--- src/rtl/scroll_pkg.sv ---
// scroll_pkg: shared state encoding, level width and tick-period helper for scroll_ctrl.
package scroll_pkg;
    localparam int LEVEL_W = 2;
    localparam logic [1:0] IDLE   = 2'd0;
    localparam logic [1:0] RUN    = 2'd1;
    localparam logic [1:0] PAUSED = 2'd2;
    localparam logic [1:0] OVER   = 2'd3;

    function automatic int period_for(input int clk_div, input int level_dec, input logic [LEVEL_W-1:0] lvl);
        return clk_div - int'(lvl) * level_dec;
    endfunction
endpackage

--- src/rtl/scroll_ctrl_bcd.sv ---
// bcd_counter: multi-digit BCD up-counter that either wraps or saturates at all-9s.
module bcd_counter #(
    parameter int DIGITS = 2,
    parameter bit WRAP   = 1'b1
) (
    input  logic                clk,
    input  logic                reset,
    input  logic                inc,
    input  logic                clr,
    output logic [4*DIGITS-1:0] value
);
    logic [4*DIGITS-1:0] nxt;
    logic                carry;

    // carry out of the top digit doubles as the all-9s flag
    always_comb begin
        nxt   = value;
        carry = 1'b1;
        for (int i = 0; i < DIGITS; i++) begin
            if (carry) begin
                nxt[4*i +: 4] = value[4*i +: 4] == 4'd9 ? 4'd0 : value[4*i +: 4] + 4'd1;
                carry = value[4*i +: 4] == 4'd9;
            end
        end
    end

    always_ff @(posedge clk) begin
        if (reset || clr)
            value <= '0;
        else if (inc && (WRAP || !carry))
            value <= nxt;
    end
endmodule

--- src/rtl/scroll_ctrl.sv ---
// scroll_ctrl: hold-to-move scroll ticks, modulo y offset, BCD score, difficulty level
// and start/pause/game-over sequencing for the VGA playfield.
module scroll_ctrl
    import scroll_pkg::*;
#(
    parameter int CLK_DIV         = 100000,
    parameter int LEVEL_DEC       = 20000,
    parameter int MAX_LEVEL       = 3,
    parameter int DIV_W           = 18,
    parameter int SCREEN_H        = 480,
    parameter int Y_W             = 10,
    parameter int STEP            = 2,
    parameter int TICKS_PER_POINT = 10,
    parameter int LEVEL_POINTS    = 10,
    parameter int SCORE_DIGITS    = 2,
    parameter bit SCORE_WRAP      = 1'b1
) (
    input  logic                      clk,
    input  logic                      reset,
    input  logic                      start,
    input  logic                      pause,
    input  logic                      move_btn,
    input  logic                      collision,
    output logic [Y_W-1:0]            y_pos,
    output logic [4*SCORE_DIGITS-1:0] score_bcd,
    output logic [LEVEL_W-1:0]        level,
    output logic                      move_followers,
    output logic                      point_pulse,
    output logic                      game_over,
    output logic [1:0]                state
);
    localparam int TICK_W = $clog2(TICKS_PER_POINT + 1);
    localparam int LP_W   = $clog2(LEVEL_POINTS + 1);

    logic [DIV_W-1:0]  prescaler;
    logic [DIV_W-1:0]  limit;
    logic [TICK_W-1:0] tick_cnt;
    logic [LP_W-1:0]   lvl_cnt;
    logic [Y_W:0]      sum;
    logic [Y_W-1:0]    y_next;
    logic [1:0]        state_n;
    logic              run, paused, go, adv, tick, point, lvl_up;

    assign run    = state == RUN;
    assign paused = state == PAUSED;
    assign go     = start && (state == IDLE || state == OVER);
    assign adv    = run && !collision && !pause && move_btn;
    // >= lets a period that shrinks at level-up fire immediately instead of stalling
    assign limit  = DIV_W'(period_for(CLK_DIV, LEVEL_DEC, level) - 1);
    assign tick   = adv && prescaler >= limit;
    assign point  = tick && tick_cnt == TICK_W'(TICKS_PER_POINT - 1);
    assign lvl_up = point && lvl_cnt == LP_W'(LEVEL_POINTS - 1);
    assign sum    = {1'b0, y_pos} + (Y_W+1)'(STEP);
    assign y_next = Y_W'(sum >= (Y_W+1)'(SCREEN_H) ? sum - (Y_W+1)'(SCREEN_H) : sum);

    always_comb begin
        state_n = go                  ? RUN
                : run && collision    ? OVER
                : run && pause        ? PAUSED
                : paused && collision ? OVER
                : paused && pause     ? RUN
                : state;
    end

    always_ff @(posedge clk) begin
        if (reset) begin
            state          <= IDLE;
            game_over      <= 1'b0;
            prescaler      <= '0;
            tick_cnt       <= '0;
            lvl_cnt        <= '0;
            level          <= '0;
            y_pos          <= '0;
            move_followers <= 1'b0;
            point_pulse    <= 1'b0;
        end else begin
            state          <= state_n;
            game_over      <= state_n == OVER;
            prescaler      <= go || tick ? '0 : adv ? prescaler + 1'b1 : prescaler;
            tick_cnt       <= go || point ? '0 : tick ? tick_cnt + 1'b1 : tick_cnt;
            lvl_cnt        <= go || lvl_up ? '0 : point ? lvl_cnt + 1'b1 : lvl_cnt;
            level          <= go ? '0 : lvl_up && level != LEVEL_W'(MAX_LEVEL) ? level + 1'b1 : level;
            y_pos          <= go ? '0 : tick ? y_next : y_pos;
            move_followers <= tick;
            point_pulse    <= point;
        end
    end

    bcd_counter #(.DIGITS(SCORE_DIGITS), .WRAP(SCORE_WRAP)) u_score (
        .clk  (clk),
        .reset(reset),
        .inc  (point),
        .clr  (go),
        .value(score_bcd)
    );
endmodule

--- config.mk ---
export PLATFORM = asap7
export DESIGN_NAME = scroll_ctrl
export DESIGN_NICKNAME = d
export VERILOG_FILES = /design/src/rtl/scroll_pkg.sv /design/src/rtl/scroll_ctrl_bcd.sv /design/src/rtl/scroll_ctrl.sv
export SDC_FILE = /design/constraint.sdc
export NUM_CORES = 1
export LEC_CHECK = 0
export ABC_AREA = 0
export BUFFER_PORTS_ARGS = -buffer_cell BUFx4_ASAP7_75t_R
export CORE_UTILIZATION = 60
export CORNER = TC
export CTS_CLUSTER_SIZE = 12
export DETAILED_ROUTE_END_ITERATION = 7
export PLACE_DENSITY = 0.93
export SETUP_SLACK_MARGIN = 2.0
export SYNTH_ARGS = -nofsm -noshare
export SYNTH_HDL_FRONTEND = slang
export SYNTH_SLANG_ARGS = --single-unit
export TNS_END_PERCENT = 100
--- constraint.sdc ---
# times in ps, capacitances in fF
create_clock -name clk -period 445 [get_ports clk]
set_input_delay 22.25 -clock clk [delete_from_list [all_inputs] [get_ports clk]]
set_output_delay 22.25 -clock clk [all_outputs]
set_load 2 [all_outputs]
Yosys cells after proc, flatten, opt, wreduce, memory -nomap -nowiden
Cells that the tools add are included.
{"block": "totals", "in_bits": 6, "out_inout_bits": 25, "reg_bits": 51, "elab_cells": 66}
{"block": "classes", "order_cmp": 2, "multipliers": 1, "add_sub_neg": 10, "mux": 8, "n_reduce_logical": 25, "eq_ne": 9}
{"op": "$add 18x1->18 const B", "count": 1}
{"op": "$ge 18x18->1", "count": 1}
{"op": "$sub 17x17->18 const A", "count": 1}
{"op": "$sub 18x2->18 const B", "count": 1}
{"op": "$add 4x1->4 const B", "count": 4}
{"op": "$eq 4x4->1 const B", "count": 4}
{"op": "$logic_and 1x1->1", "count": 12}
{"op": "$mul 2x10->12 const B", "count": 1}
{"op": "$add 10x2->11 const B", "count": 1}
{"op": "$ge 11x9->1 const B", "count": 1}
{"op": "$mux 10", "count": 1}
{"op": "$mux 2", "count": 5}
{"op": "$sub 10x9->10 const B", "count": 1}
{"op": "$mux 4", "count": 2}
{"op": "$reduce_or 2->1", "count": 4}
{"op": "$eq 2x2->1 const B", "count": 3}
{"op": "$logic_or 1x1->1", "count": 5}
{"op": "$add 2x1->2 const B", "count": 1}
{"op": "$eq 2x1->1 const B", "count": 1}
{"op": "$logic_not 1->1", "count": 2}
{"op": "$logic_not 2->1", "count": 1}
{"op": "$ne 2x2->1 const B", "count": 1}
{"op": "$reduce_and 2->1", "count": 1}

Longest topological paths before layout
Gate-level depths: netlist (run 1).
{"block": "depth", "ltp_word": 9, "mapped_depth": 10, "ltp_nobuf": 8}

Cells and area by module
Synthesis (run 1) repeated with hierarchy kept, for this count alone.
{"block": "unflattened", "hier_cells": 334, "hier_area_um2": 42.369}
{"mod": "scroll_ctrl", "instances": 1, "seq_area_each_um2": 12.247, "area_per_inst_um2": 35.750, "cells_per_inst": 287}
{"mod": "bcd_counter", "instances": 1, "seq_area_each_um2": 2.333, "area_per_inst_um2": 6.619, "cells_per_inst": 47}

Least setup slack after synthesis (run 1)
OpenSTA, ideal clock, no wires.
{"block": "synth_path", "kind": "register to register", "from": "register state[1]", "to": "register prescaler[17]", "setup_ps": 15.0, "n_path_buf": 1, "slack_ps": 35.0, "path_stages_with_launch": 10, "required_time_ps": 430.0, "period_less_slack_ps": 410.0, "arrival_time_ps": 395.1, "path_cell_list": "DFFHQNx1 > INVx3 > OR5x1 > BUFx3 > OR5x1 > OR4x1 > OR4x1 > OR4x1 > XNOR2x1 > AND2x4"}
{"block": "synth_between", "elab_chain_len": 7, "elab_cells_between_ends": 11, "cone_classes": "eq/ne: 2; reduce/logical: 9"}
{"element": "from (decl)", "line_no": "scroll_ctrl.sv:30", "source": "output logic [1:0] state"}
{"element": "from (signal assigned)", "line_no": "scroll_ctrl.sv:77", "source": "state <= state_n;"}
{"element": "$eq 2x1->1", "line_no": "scroll_ctrl.sv:44", "source": "assign run = state == RUN;"}
{"element": "$logic_and 1x1->1 (3 in a row)", "line_no": "scroll_ctrl.sv:47", "source": "assign adv = run && !collision && !pause && move_btn;"}
{"element": "$logic_and 1x1->1", "line_no": "scroll_ctrl.sv:50", "source": "assign tick = adv && prescaler >= limit;"}
{"element": "$logic_or 1x1->1", "line_no": "scroll_ctrl.sv:79", "source": "prescaler <= go || tick ? '0 : adv ? prescaler + 1'b1 : prescaler;"}
{"element": "$reduce_or 2->1 (no line)"}
{"element": "to (signal assigned)", "line_no": "scroll_ctrl.sv:79"}
{"element": "to (decl)", "line_no": "scroll_ctrl.sv:35", "source": "logic [DIV_W-1:0] prescaler;"}
Several ways; a longest one is shown, not always the timed one.
A chain may end at the register's enable or synchronous reset.

Worst setup path in the final report (run 1)
{"block": "layout_path", "from": "register level[0]", "to": "register u_score.value[6]"}
{"block": "layout_between", "elab_chain_len": 7}
{"element": "from (decl)", "line_no": "scroll_ctrl.sv:26", "source": "output logic [LEVEL_W-1:0] level,"}
{"element": "from (signal assigned)", "line_no": "scroll_ctrl.sv:82", "source": "level <= go ? '0 : lvl_up && level != LEVEL_W'(MAX_LEVEL) ? level + 1'b1 : level;"}
{"element": "$mul 2x10->12", "line_no": "scroll_pkg.sv:10", "source": "return clk_div - int'(lvl) * level_dec;"}
{"element": "$sub 17x17->18", "line_no": "scroll_pkg.sv:10"}
{"element": "$sub 18x2->18", "line_no": "scroll_ctrl.sv:49", "source": "assign limit = DIV_W'(period_for(CLK_DIV, LEVEL_DEC, level) - 1);"}
{"element": "$ge 18x18->1", "line_no": "scroll_ctrl.sv:50"}
{"element": "$logic_and 1x1->1", "line_no": "scroll_ctrl.sv:50"}
{"element": "$logic_and 1x1->1", "line_no": "scroll_ctrl.sv:51", "source": "assign point = tick && tick_cnt == TICK_W'(TICKS_PER_POINT - 1);"}
{"element": "$reduce_and 2->1 (no line)"}
{"element": "to (signal assigned)", "line_no": "scroll_ctrl_bcd.sv:31", "source": "value <= nxt;"}
{"element": "to (decl)", "line_no": "scroll_ctrl_bcd.sv:10", "source": "output logic [4*DIGITS-1:0] value"}
Every way passes these cells.

==> metrics, run 1 <==
run status=finished clean; clk_skew=8.78 ps; routability cong.=0.561; largest net degree at the start of global routing=25; # rows=30; drt total wl=752 um; Via density=7.25; DRC=0; drt initial violations=109; final setup fails=0; Seq cells post-synth=50; Wirelength per Cell=1.71 um; WS Path Type=reg2reg; die area=109 um^2; CP arrival=466 ps; CTS tree=built; Hold Violations, Final=0; first-pass GRT wire length=1270 um; diodes inserted=0; clock share of power=31.2%; synthesized area per cell=0.120 um^2; # Post-CTS Setup Buffers=0; Critical Path Start Type=register; clock sinks=50; Final min period=422 ps; Yosys cell types=34; Leak=46.5 nW; RSZ-0062 raised after global routing=false; DRT M2 WL=285 um; Max-slew headroom=62.3%; Power Internal=0.155 mW; area of the core=67.8 um^2; Peak VDD IR=1.52 mV; register share of total power=62.4%; pwr dens=4490 mW/mm^2; WL M4=64 um; combinational fraction of design power=6.4%; chip width=10.4 um; max_cap viols=0; Synth Instances=357; area grow syn2layout=11.4%; DRT Pass-1 Iters=4; Design Area, Final=47.6 um^2; Final Power=0.214 mW; Tcrit/Tclk final=94.9%; Synth Net Count=363; endpoint class of the critical path=register; Clock Path Buffers=2; antenna viol nets, final=0; synth warn=1; I/O Buffers=29; Worst-path clk slew=55 ps; GRT Overall Usage=8.63%; dpl hpwl=566 um; commonest cells after routing, fill and taps aside=50 x DFFHQNx1, 48 x INVx1, 34 x OR3x1; register area share after synthesis=34.1%; Worst Hold Class=in2reg; Net Sw Power=0.0588 mW; post-synthesis cell area=42.8 um^2; hold buffer count at cts=1; I/O pins=31; f_max=2.37 GHz; setup TNS=0 ps; initial core utilization=63.1%; Final Max Tran Viols=0; routed via count=3192; vias in the first global route=3012; clk root buf=BUFx2; crit path max fanout=15; DP Area=46.5 um^2; Worst-Margin Slew=121 ps; cts bufs inserted=5; WP data required=488 ps; # H-tree levels=2; nets@finish=385; worst skew pair latency=62 ps; commonest non-fill, non-tap cell in the layout=DFFHQNx1; share of cells above drive strength 1=28.2%; Post-CTS Resized=0; WL M3=389 um; sw frac=27.5%; Die H=10.4 um; grt ovf=0
==> final timing paths <==
| kind | startpoint | end | depth (start not counted) | slack [ps] |
|---|---|---|---|---|
| setup reg to reg | level[0] | u_score.value[6] | 8 | 23 |
| setup / recovery | level[0] | u_score.value[6] | 8 | 23 |
| hold / removal | reset | y_pos[8] | 4 | 2 |
| hold reg to reg | prescaler[4] | prescaler[4] | 2 | 69 |
==> flip-flops by register name (all words and copies together), names as in the netlist <==
| name | cells |
|---|---|
| point_pulse | 1 |
| y_pos | 9 |
| lvl_cnt | 4 |
| level | 2 |
| move_followers | 1 |
| tick_cnt | 4 |
| u_score.value | 8 |
| prescaler | 18 |
| state | 2 |
| game_over | 1 |
==> power by group through the flow <==
stage / registers, mW / clock network, mW / logic, mW
finish: 0.133 / 0.0666 / 0.0137
global route: 0.134 / 0.0699 / 0.0144
global placement: 0.140 / 0 / 0.0134
CTS: 0.133 / 0.0666 / 0.0136
floorplan: 0.139 / 0 / 0.0102
detailed placement: 0.140 / 0 / 0.0134
==> synthesized netlist by cell type <==
cell,number,area [um^2]
OAI22x1,1,0.146
XNOR2x1,1,0.175
AOI211x1,2,0.350
AOI21x1,3,0.350
BUFx2,20,1.46
AND2x4,1,0.146
INVx1,48,2.10
INVx3,1,0.0729
AND4x1,7,0.714
OR2x2,6,0.525
BUFx3,1,0.0875
MAJx2,2,0.262
AO221x1,1,0.146
NOR2x1,11,0.962
AO31x2,1,0.233
XNOR2x2,7,1.12
DFFHQNx1,50,14.6
OA211x2,13,1.52
OR3x1,34,2.97
TIELOx1,1,0.0437
AND2x2,10,0.875
NAND2x1,13,1.14
NAND3x1,2,0.321
OA21x2,18,1.84
AO21x1,18,1.57
OA31x2,1,0.219
OAI21x1,16,1.87
OR4x1,20,2.04
OR5x1,7,0.816
AND5x1,1,0.117
AND3x1,32,2.80
XOR2x2,3,0.481
NOR3x1,2,0.321
AO22x1,3,0.394
==> stage by stage <==
| step | hold WS (ps) | instances | util [%] | worst slack, ps |
|---|---|---|---|---|
| finish | 1.53 | 440 | 70.3 | 22.7 |
| CTS | 0.156 | 440 | 70.3 | 26.1 |
| global route | 0.798 | 440 | 70.3 | 9.57 |
| detailed placement | 62.5 | 431 | 68.5 | 35.7 |
| global placement | 61.1 | 431 | 68.5 | 43.1 |
| floorplan | 33.5 | 357 | - | 35.0 |
==> layout make-up <==
| type | instances | area [um^2] |
|---|---|---|
| Sequential cell | 50 | 14.6 |
| Fill cell | 338 | 20.2 |
| Clock buffer | 5 | 0.365 |
| Timing Repair Buffer | 36 | 3.56 |
| Clock inverter | 3 | 0.744 |
| Tie cell | 1 | 0.0437 |
| Inverter | 49 | 2.17 |
| Multi-Input combinational cell | 236 | 24.4 |
| Tap cell | 60 | 1.75 |
==> cells by family (layout without fill, tap and decap cells) <==
family                   count (synthesis)  after routing  share of synthesized area [%]
other                                    1              1                          0.102
XOR/XNOR                                11             11                           4.16
AND/OR/NAND/NOR                        146            146                           32.2
AO/OA/AOI/OAI                           77             77                           20.2
buffers and inverters                   70             93                           8.69
adder cells (fa/ha/maj)                  2              2                          0.614
flip-flops                              50             50                           34.1
==> critical path, stage by stage (launching register included) <==
cell      delay (ps)
DFFHQNx1          92
INVx1             47
OR4x1             47
AO31x2            23
AO221x1           34
AOI21x1           27
NOR2x1            59
OR5x1             63
OAI21x1           10
==> routing by layer <==
layer	part of all wire (%)	track usage [%]
M5	1.6	1.57
M7	0	0
M4	8.5	2.31
M3	52	18.8
M6	0	0
M2	38	18.9
No activity file was read; power rests on OpenSTA's default activity.
==> run 2, diff against run 1 <==
Settings changed: CORE_MARGIN set to 1, CORE_UTILIZATION 60 to 54, PLACE_DENSITY 0.93 to 0.89.
Clock period 445 ps to 370 ps, I/O delays scaled along.
==> run 2 against run 1 <==
Clock-buffer cell count increased by 3. Power increased by 35%. Sequential power increased by 20%. Cell count increased by 5.9%. Critical endpoint is now y_pos[4]. Final area increased by 5.0%. Largest power group unchanged. Combinational power increased by 39%. Global-route usage decreased by 0.65 points. Clock skew decreased by 3.1 ps. Worst hold slack improved by 1.5 ps.
==> metrics, run 2 (same netlist as run 1, synthesis figures left out) <==
dpl hpwl=581 um; max_cap viols=0; DP Worst Slack=11.8 ps; RSZ-0062 raised after global routing=true; clk_skew=5.70 ps; Hold Violations, Final=0; Critical Path Start Type=register; grt ovf=0; max reg flops=18; commonest cells after routing, fill and taps aside=49 x DFFHQNx1, 47 x INVx1, 34 x OR3x1; Final Power=0.289 mW; I/O pins=31; f_max=2.77 GHz; initial core utilization=55.9%; chip width=10.9 um; CTS tree=built; Leak=52.5 nW; DRC=0; commonest non-fill, non-tap cell in the layout=DFFHQNx1; Tcrit/Tclk final=97.6%; routability cong.=0.538; clk root buf=BUFx2; first-pass GRT wire length=1310 um; drt total wl=786 um; clock sinks=50; final setup fails=0; crit path cell chain=BUFx6f, NAND2x1, OR4x1, AO21x1, AO221x1, AOI21x1, OA21x2, BUFx6f, AND4x1, OA21x2; pwr dens=5770 mW/mm^2; CP max-delay cell=DFFHQNx1; Via density=7.13; CP arrival=409 ps; area of the core=76.5 um^2; # rows=32; Final min period=361 ps; Final Max Tran Viols=0; DRT Pass-1 Iters=4; nets@finish=407; Max-slew headroom=66.4%; die area=119 um^2; Biggest register=prescaler; worst skew pair latency=58 ps; Clock Path Buffers=2; Wirelength per Cell=1.69 um; GRT Overall Usage=7.98%; crit path max fanout=13; Die H=10.9 um; flip-flop and latch area=14.6 um^2; footprint of the multi-input gates=24.5 um^2; Worst Hold Class=in2reg; Regs by FF count=prescaler: 18 flops, y_pos: 9 flops, u_score.value: 8 flops; drt initial violations=101; worst setup margin=8.90 ps; share of cells above drive strength 1=32.6%; WP data required=418 ps; Peak VDD IR=2.54 mV; WS Path Type=reg2reg; run status=finished clean; Worst-path clk slew=47 ps; I/O Buffers=29; endpoint class of the critical path=register; antenna viol nets, final=0; routed via count=3322; diodes inserted=0; largest net degree at the start of global routing=21; WHS=3.07 ps; Post-Layout Cell Count=466; Max stage delay on crit path=70 ps; cts bufs inserted=5; Worst-Margin Slew=107 ps; vias in the first global route=3049; placed cells=454; area grow syn2layout=16.9%; fill cell count=390; # H-tree levels=2
-- run 2: cell count changes in the layout (fill, tap and decap cells not counted) --
cell,delta
DFFHQNx1,-1
AND2x2,-1
BUFx10,+1
BUFx6f,+4
INVx1,-1
DFFHQNx2,+1
INVx5,-1
AND2x4,+1
INVx2,+1
CKINVDCx5p33,-2
BUFx4f,+1
BUFx24,+1
BUFx3,+18
-- run 2: report_power, final --
group          switching, mW  total [mW]  internal (mW)  leakage, nW
combinational         0.0108      0.0190        0.00813         40.0
sequential          0.000461       0.160          0.159         11.0
clock                 0.0531       0.110         0.0568         1.50
-- run 2: metrics by stage --
step | util [%] | cell area (um^2) | TNS [ps]
6_report | 65.4 | 50.0 | 0
5_1_grt | 65.4 | 50.0 | -1.18
4_1_cts | 64.9 | 49.7 | 0
3_5_place_dp | 63.4 | 48.5 | 0
3_3_place_gp | 63.4 | 48.5 | 0
2_1_floorplan | - | 42.8 | -70.0
-- run 2: cell type report --
cell class              count  area share (%)
clock buffers               8            2.24
inverters                  49            4.37
multi-input cells         236            49.0
flip-flops and latches     50            29.2
well taps                  64            3.73
tie cells                   1          0.0875
repair buffers             58            11.4
-- run 2: metal layers --
| layer | GRT usage [%] | vias up | wire length, um |
|---|---|---|---|
| M7 | 0 | - | 0 |
| M6 | 0 | 0 | 0 |
| M5 | 1.67 | 0 | 14 |
| M4 | 2.21 | 25 | 71 |
| M3 | 16.2 | 195 | 397 |
| M2 | 18.5 | 1768 | 303 |
| M1 | - | 1334 | - |
-- run 2: final timing paths --
path,startpoint,endpoint,cells after the start,slack [ps]
setup / recovery,level[0],y_pos[4],10,9
hold reg to reg,prescaler[1],prescaler[1],2,69
hold / removal,reset,y_pos[8],4,3
setup reg to reg,level[0],y_pos[4],10,9
-- run 2: critical path, delay by kind of cell, from the launching register on --
kind,cells,cell delay [ps]
AOI/OAI and AO/OA,5,140
and+or+nand+nor,3,86
DFF,1,70
buffers and inverters,2,52
-- run 2: repair_timing --
| action | CTS | global route |
|---|---|---|
| hold buffers | 1 | 0 |
| hold endpoints to repair | 2 | 0 |
| endpoints found under the setup margin | 0 | 19 |
| setup buffers | 0 | 3 |
| gates resized for setup | 0 | 2 |
==> run 3, diff against run 2 <==
Settings changed: CORE_UTILIZATION 54 to 50, PLACE_DENSITY 0.89 to 0.84.
==> run 3 against run 2 <==
Die area increased by 6.5%. Worst setup slack lost 1.7 ps. Wire length shrank 4.7%. Non-clock buffer count grew 2. Clock-buffer cell count fell by 3. Core utilization down 4.8 points. Final area is 0.93% lower. Sequential power barely moved. Maximum frequency shrank 0.46%. Critical path type unchanged. Largest cell class unchanged. Largest power group unchanged.
==> metrics, run 3 (same netlist as run 1, synthesis figures left out) <==
run status=finished clean; Power Internal=0.184 mW; Final min period=363 ps; crit path max fanout=4; max_cap viols=0; f_max=2.76 GHz; drt initial violations=103; clk root buf=BUFx2; cts bufs inserted=5; setup TNS=0 ps; pwr dens=4990 mW/mm^2; Clock Path Buffers=2; CP max-delay cell=DFFHQNx1; max reg flops=18; dpl hpwl=576 um; Post-Layout Cell Count=469; DRC=0; Final Max Tran Viols=0; Tcrit/Tclk final=98.0%; die area=127 um^2; vias in the first global route=2951; Final Power=0.247 mW; Peak VDD IR=1.62 mV; WS Path Type=reg2reg; commonest cells after routing, fill and taps aside=50 x DFFHQNx1, 46 x INVx1, 34 x OR3x1; WP data required=415 ps; nets@finish=409; CTS tree=built; Max stage delay on crit path=69 ps; area grow syn2layout=15.9%; Critical Path Start Type=register; Leak=51.6 nW; DP Area=48.5 um^2; Wirelength per Cell=1.60 um; combinational fraction of design power=7.5%; HP Start=reset; Worst-path clk slew=47 ps; Max-slew headroom=64.6%; endpoint class of the critical path=register; grt ovf=0; clk_skew=7.06 ps; uppermost layer routed=M5; final setup fails=0; Via density=6.87; worst skew pair latency=58 ps; clock sinks=50; crit path cell chain=INVx3, OR5x1, OR5x1, OR4x1, OR4x1, BUFx3, OR2x2, NAND2x1, AND3x1; fin util=60.6%; RSZ-0062 raised after global routing=true; I/O Buffers=29; I/O pins=31; placed cells=457; fill cell count=404; clock share of power=27.8%; DRT M2 WL=299 um; Setup crit start=state[1]; Design Area, Final=49.5 um^2; WL M4=70 um; # H-tree levels=2; worst path bufs/invs=2; first-pass GRT wire length=1280 um; Worst Hold Class=in2reg; Worst-Margin Slew=113 ps; chip width=11.2 um; share of cells above drive strength 1=32.8%; Hold Violations, Final=0; Top delay family on crit path=simple AND/OR/NAND/NOR gates; sw frac=25.5%; commonest non-fill, non-tap cell in the layout=DFFHQNx1; CP arrival=408 ps; routed via count=3220; drt total wl=749 um; Die H=11.2 um; area of the core=81.8 um^2; Net Sw Power=0.0630 mW; WL M3=365 um; diodes inserted=0; Regs by FF count=prescaler: 18 flops, y_pos: 9 flops, u_score.value: 8 flops; GRT Overall Usage=7.59%; initial core utilization=52.3%; Biggest register=prescaler; largest net degree at the start of global routing=18; # rows=33; FF-to-FF Start=state[1]; antenna viol nets, final=0; routability cong.=0.525; register share of total power=64.7%; DRT Pass-1 Iters=4
[run 3: cell types whose count changed in the layout (fill, tap and decap cells not counted)]
cell / before / now
BUFx6f: 4 / 2
INVx1: 47 / 46
INVx2: 1 / 2
DFFHQNx2: 1 / 0
BUFx24: 1 / 0
DFFHQNx1: 49 / 50
BUFx10: 1 / 0
BUFx3: 24 / 28
INVx3: 1 / 2
BUFx4f: 1 / 0
INVx5: 0 / 1
[run 3: power by group through the flow]
stage	clock (mW)	combinational (mW)	sequential, mW
2_1_floorplan	0	0.0122	0.168
3_3_place_gp	0	0.0180	0.167
3_5_place_dp	0	0.0181	0.167
4_1_cts	0.0694	0.0183	0.160
5_1_grt	0.0735	0.0195	0.160
6_report	0.0687	0.0186	0.160
[run 3: cell type report]
| type | instances | area (um^2) | share of cell area, % |
|---|---|---|---|
| timing repair buffer | 60 | 5.77 | 11.7 |
| clock inverter | 2 | 0.175 | 0.353 |
| inverter | 49 | 2.20 | 4.44 |
| sequential | 50 | 14.6 | 29.4 |
| tie | 1 | 0.0437 | 0.0883 |
| clock buffer | 5 | 0.365 | 0.736 |
| multi-input combinational | 236 | 24.5 | 49.4 |
| tap | 66 | 1.92 | 3.88 |
[run 3: final timing paths]
kind	cells past startpoint	slack [ps]	to
setup reg to reg	9	7	prescaler[15]
hold / removal	4	4	y_pos[8]
setup / recovery	9	7	prescaler[15]
hold reg to reg	2	68	prescaler[1]
[run 3: stage by stage]
stage	hold slack, ps	setup slack (ps)
4_1_cts	1.59	5.99
5_1_grt	0.813	-3.22
3_5_place_dp	58.3	13.2
2_1_floorplan	29.8	-31.6
3_3_place_gp	58.1	17.9
6_report	3.55	7.23
[run 3: layer usage]
layer / vias up / global-route usage (%)
M5: 0 / 1.37
M7: - / 0
M2: 1687 / 17.9
M4: 20 / 2.07
M3: 175 / 15.4
M1: 1338 / -
M6: 0 / 0
[run 3: worst min-delay path: cells and delay by family]
kind / cells / cell delay (ps)
AO/OA/AOI/OAI: 2 / 26
buffers and inverters: 2 / 39
[run 3: what timing repair did]
action                     in CTS  in global routing
setup buffers                   0                  4
setup endpoints to repair       0                 14
hold endpoints to repair        3                  0
hold buffers                    1                  0
gates resized for setup         0                  2
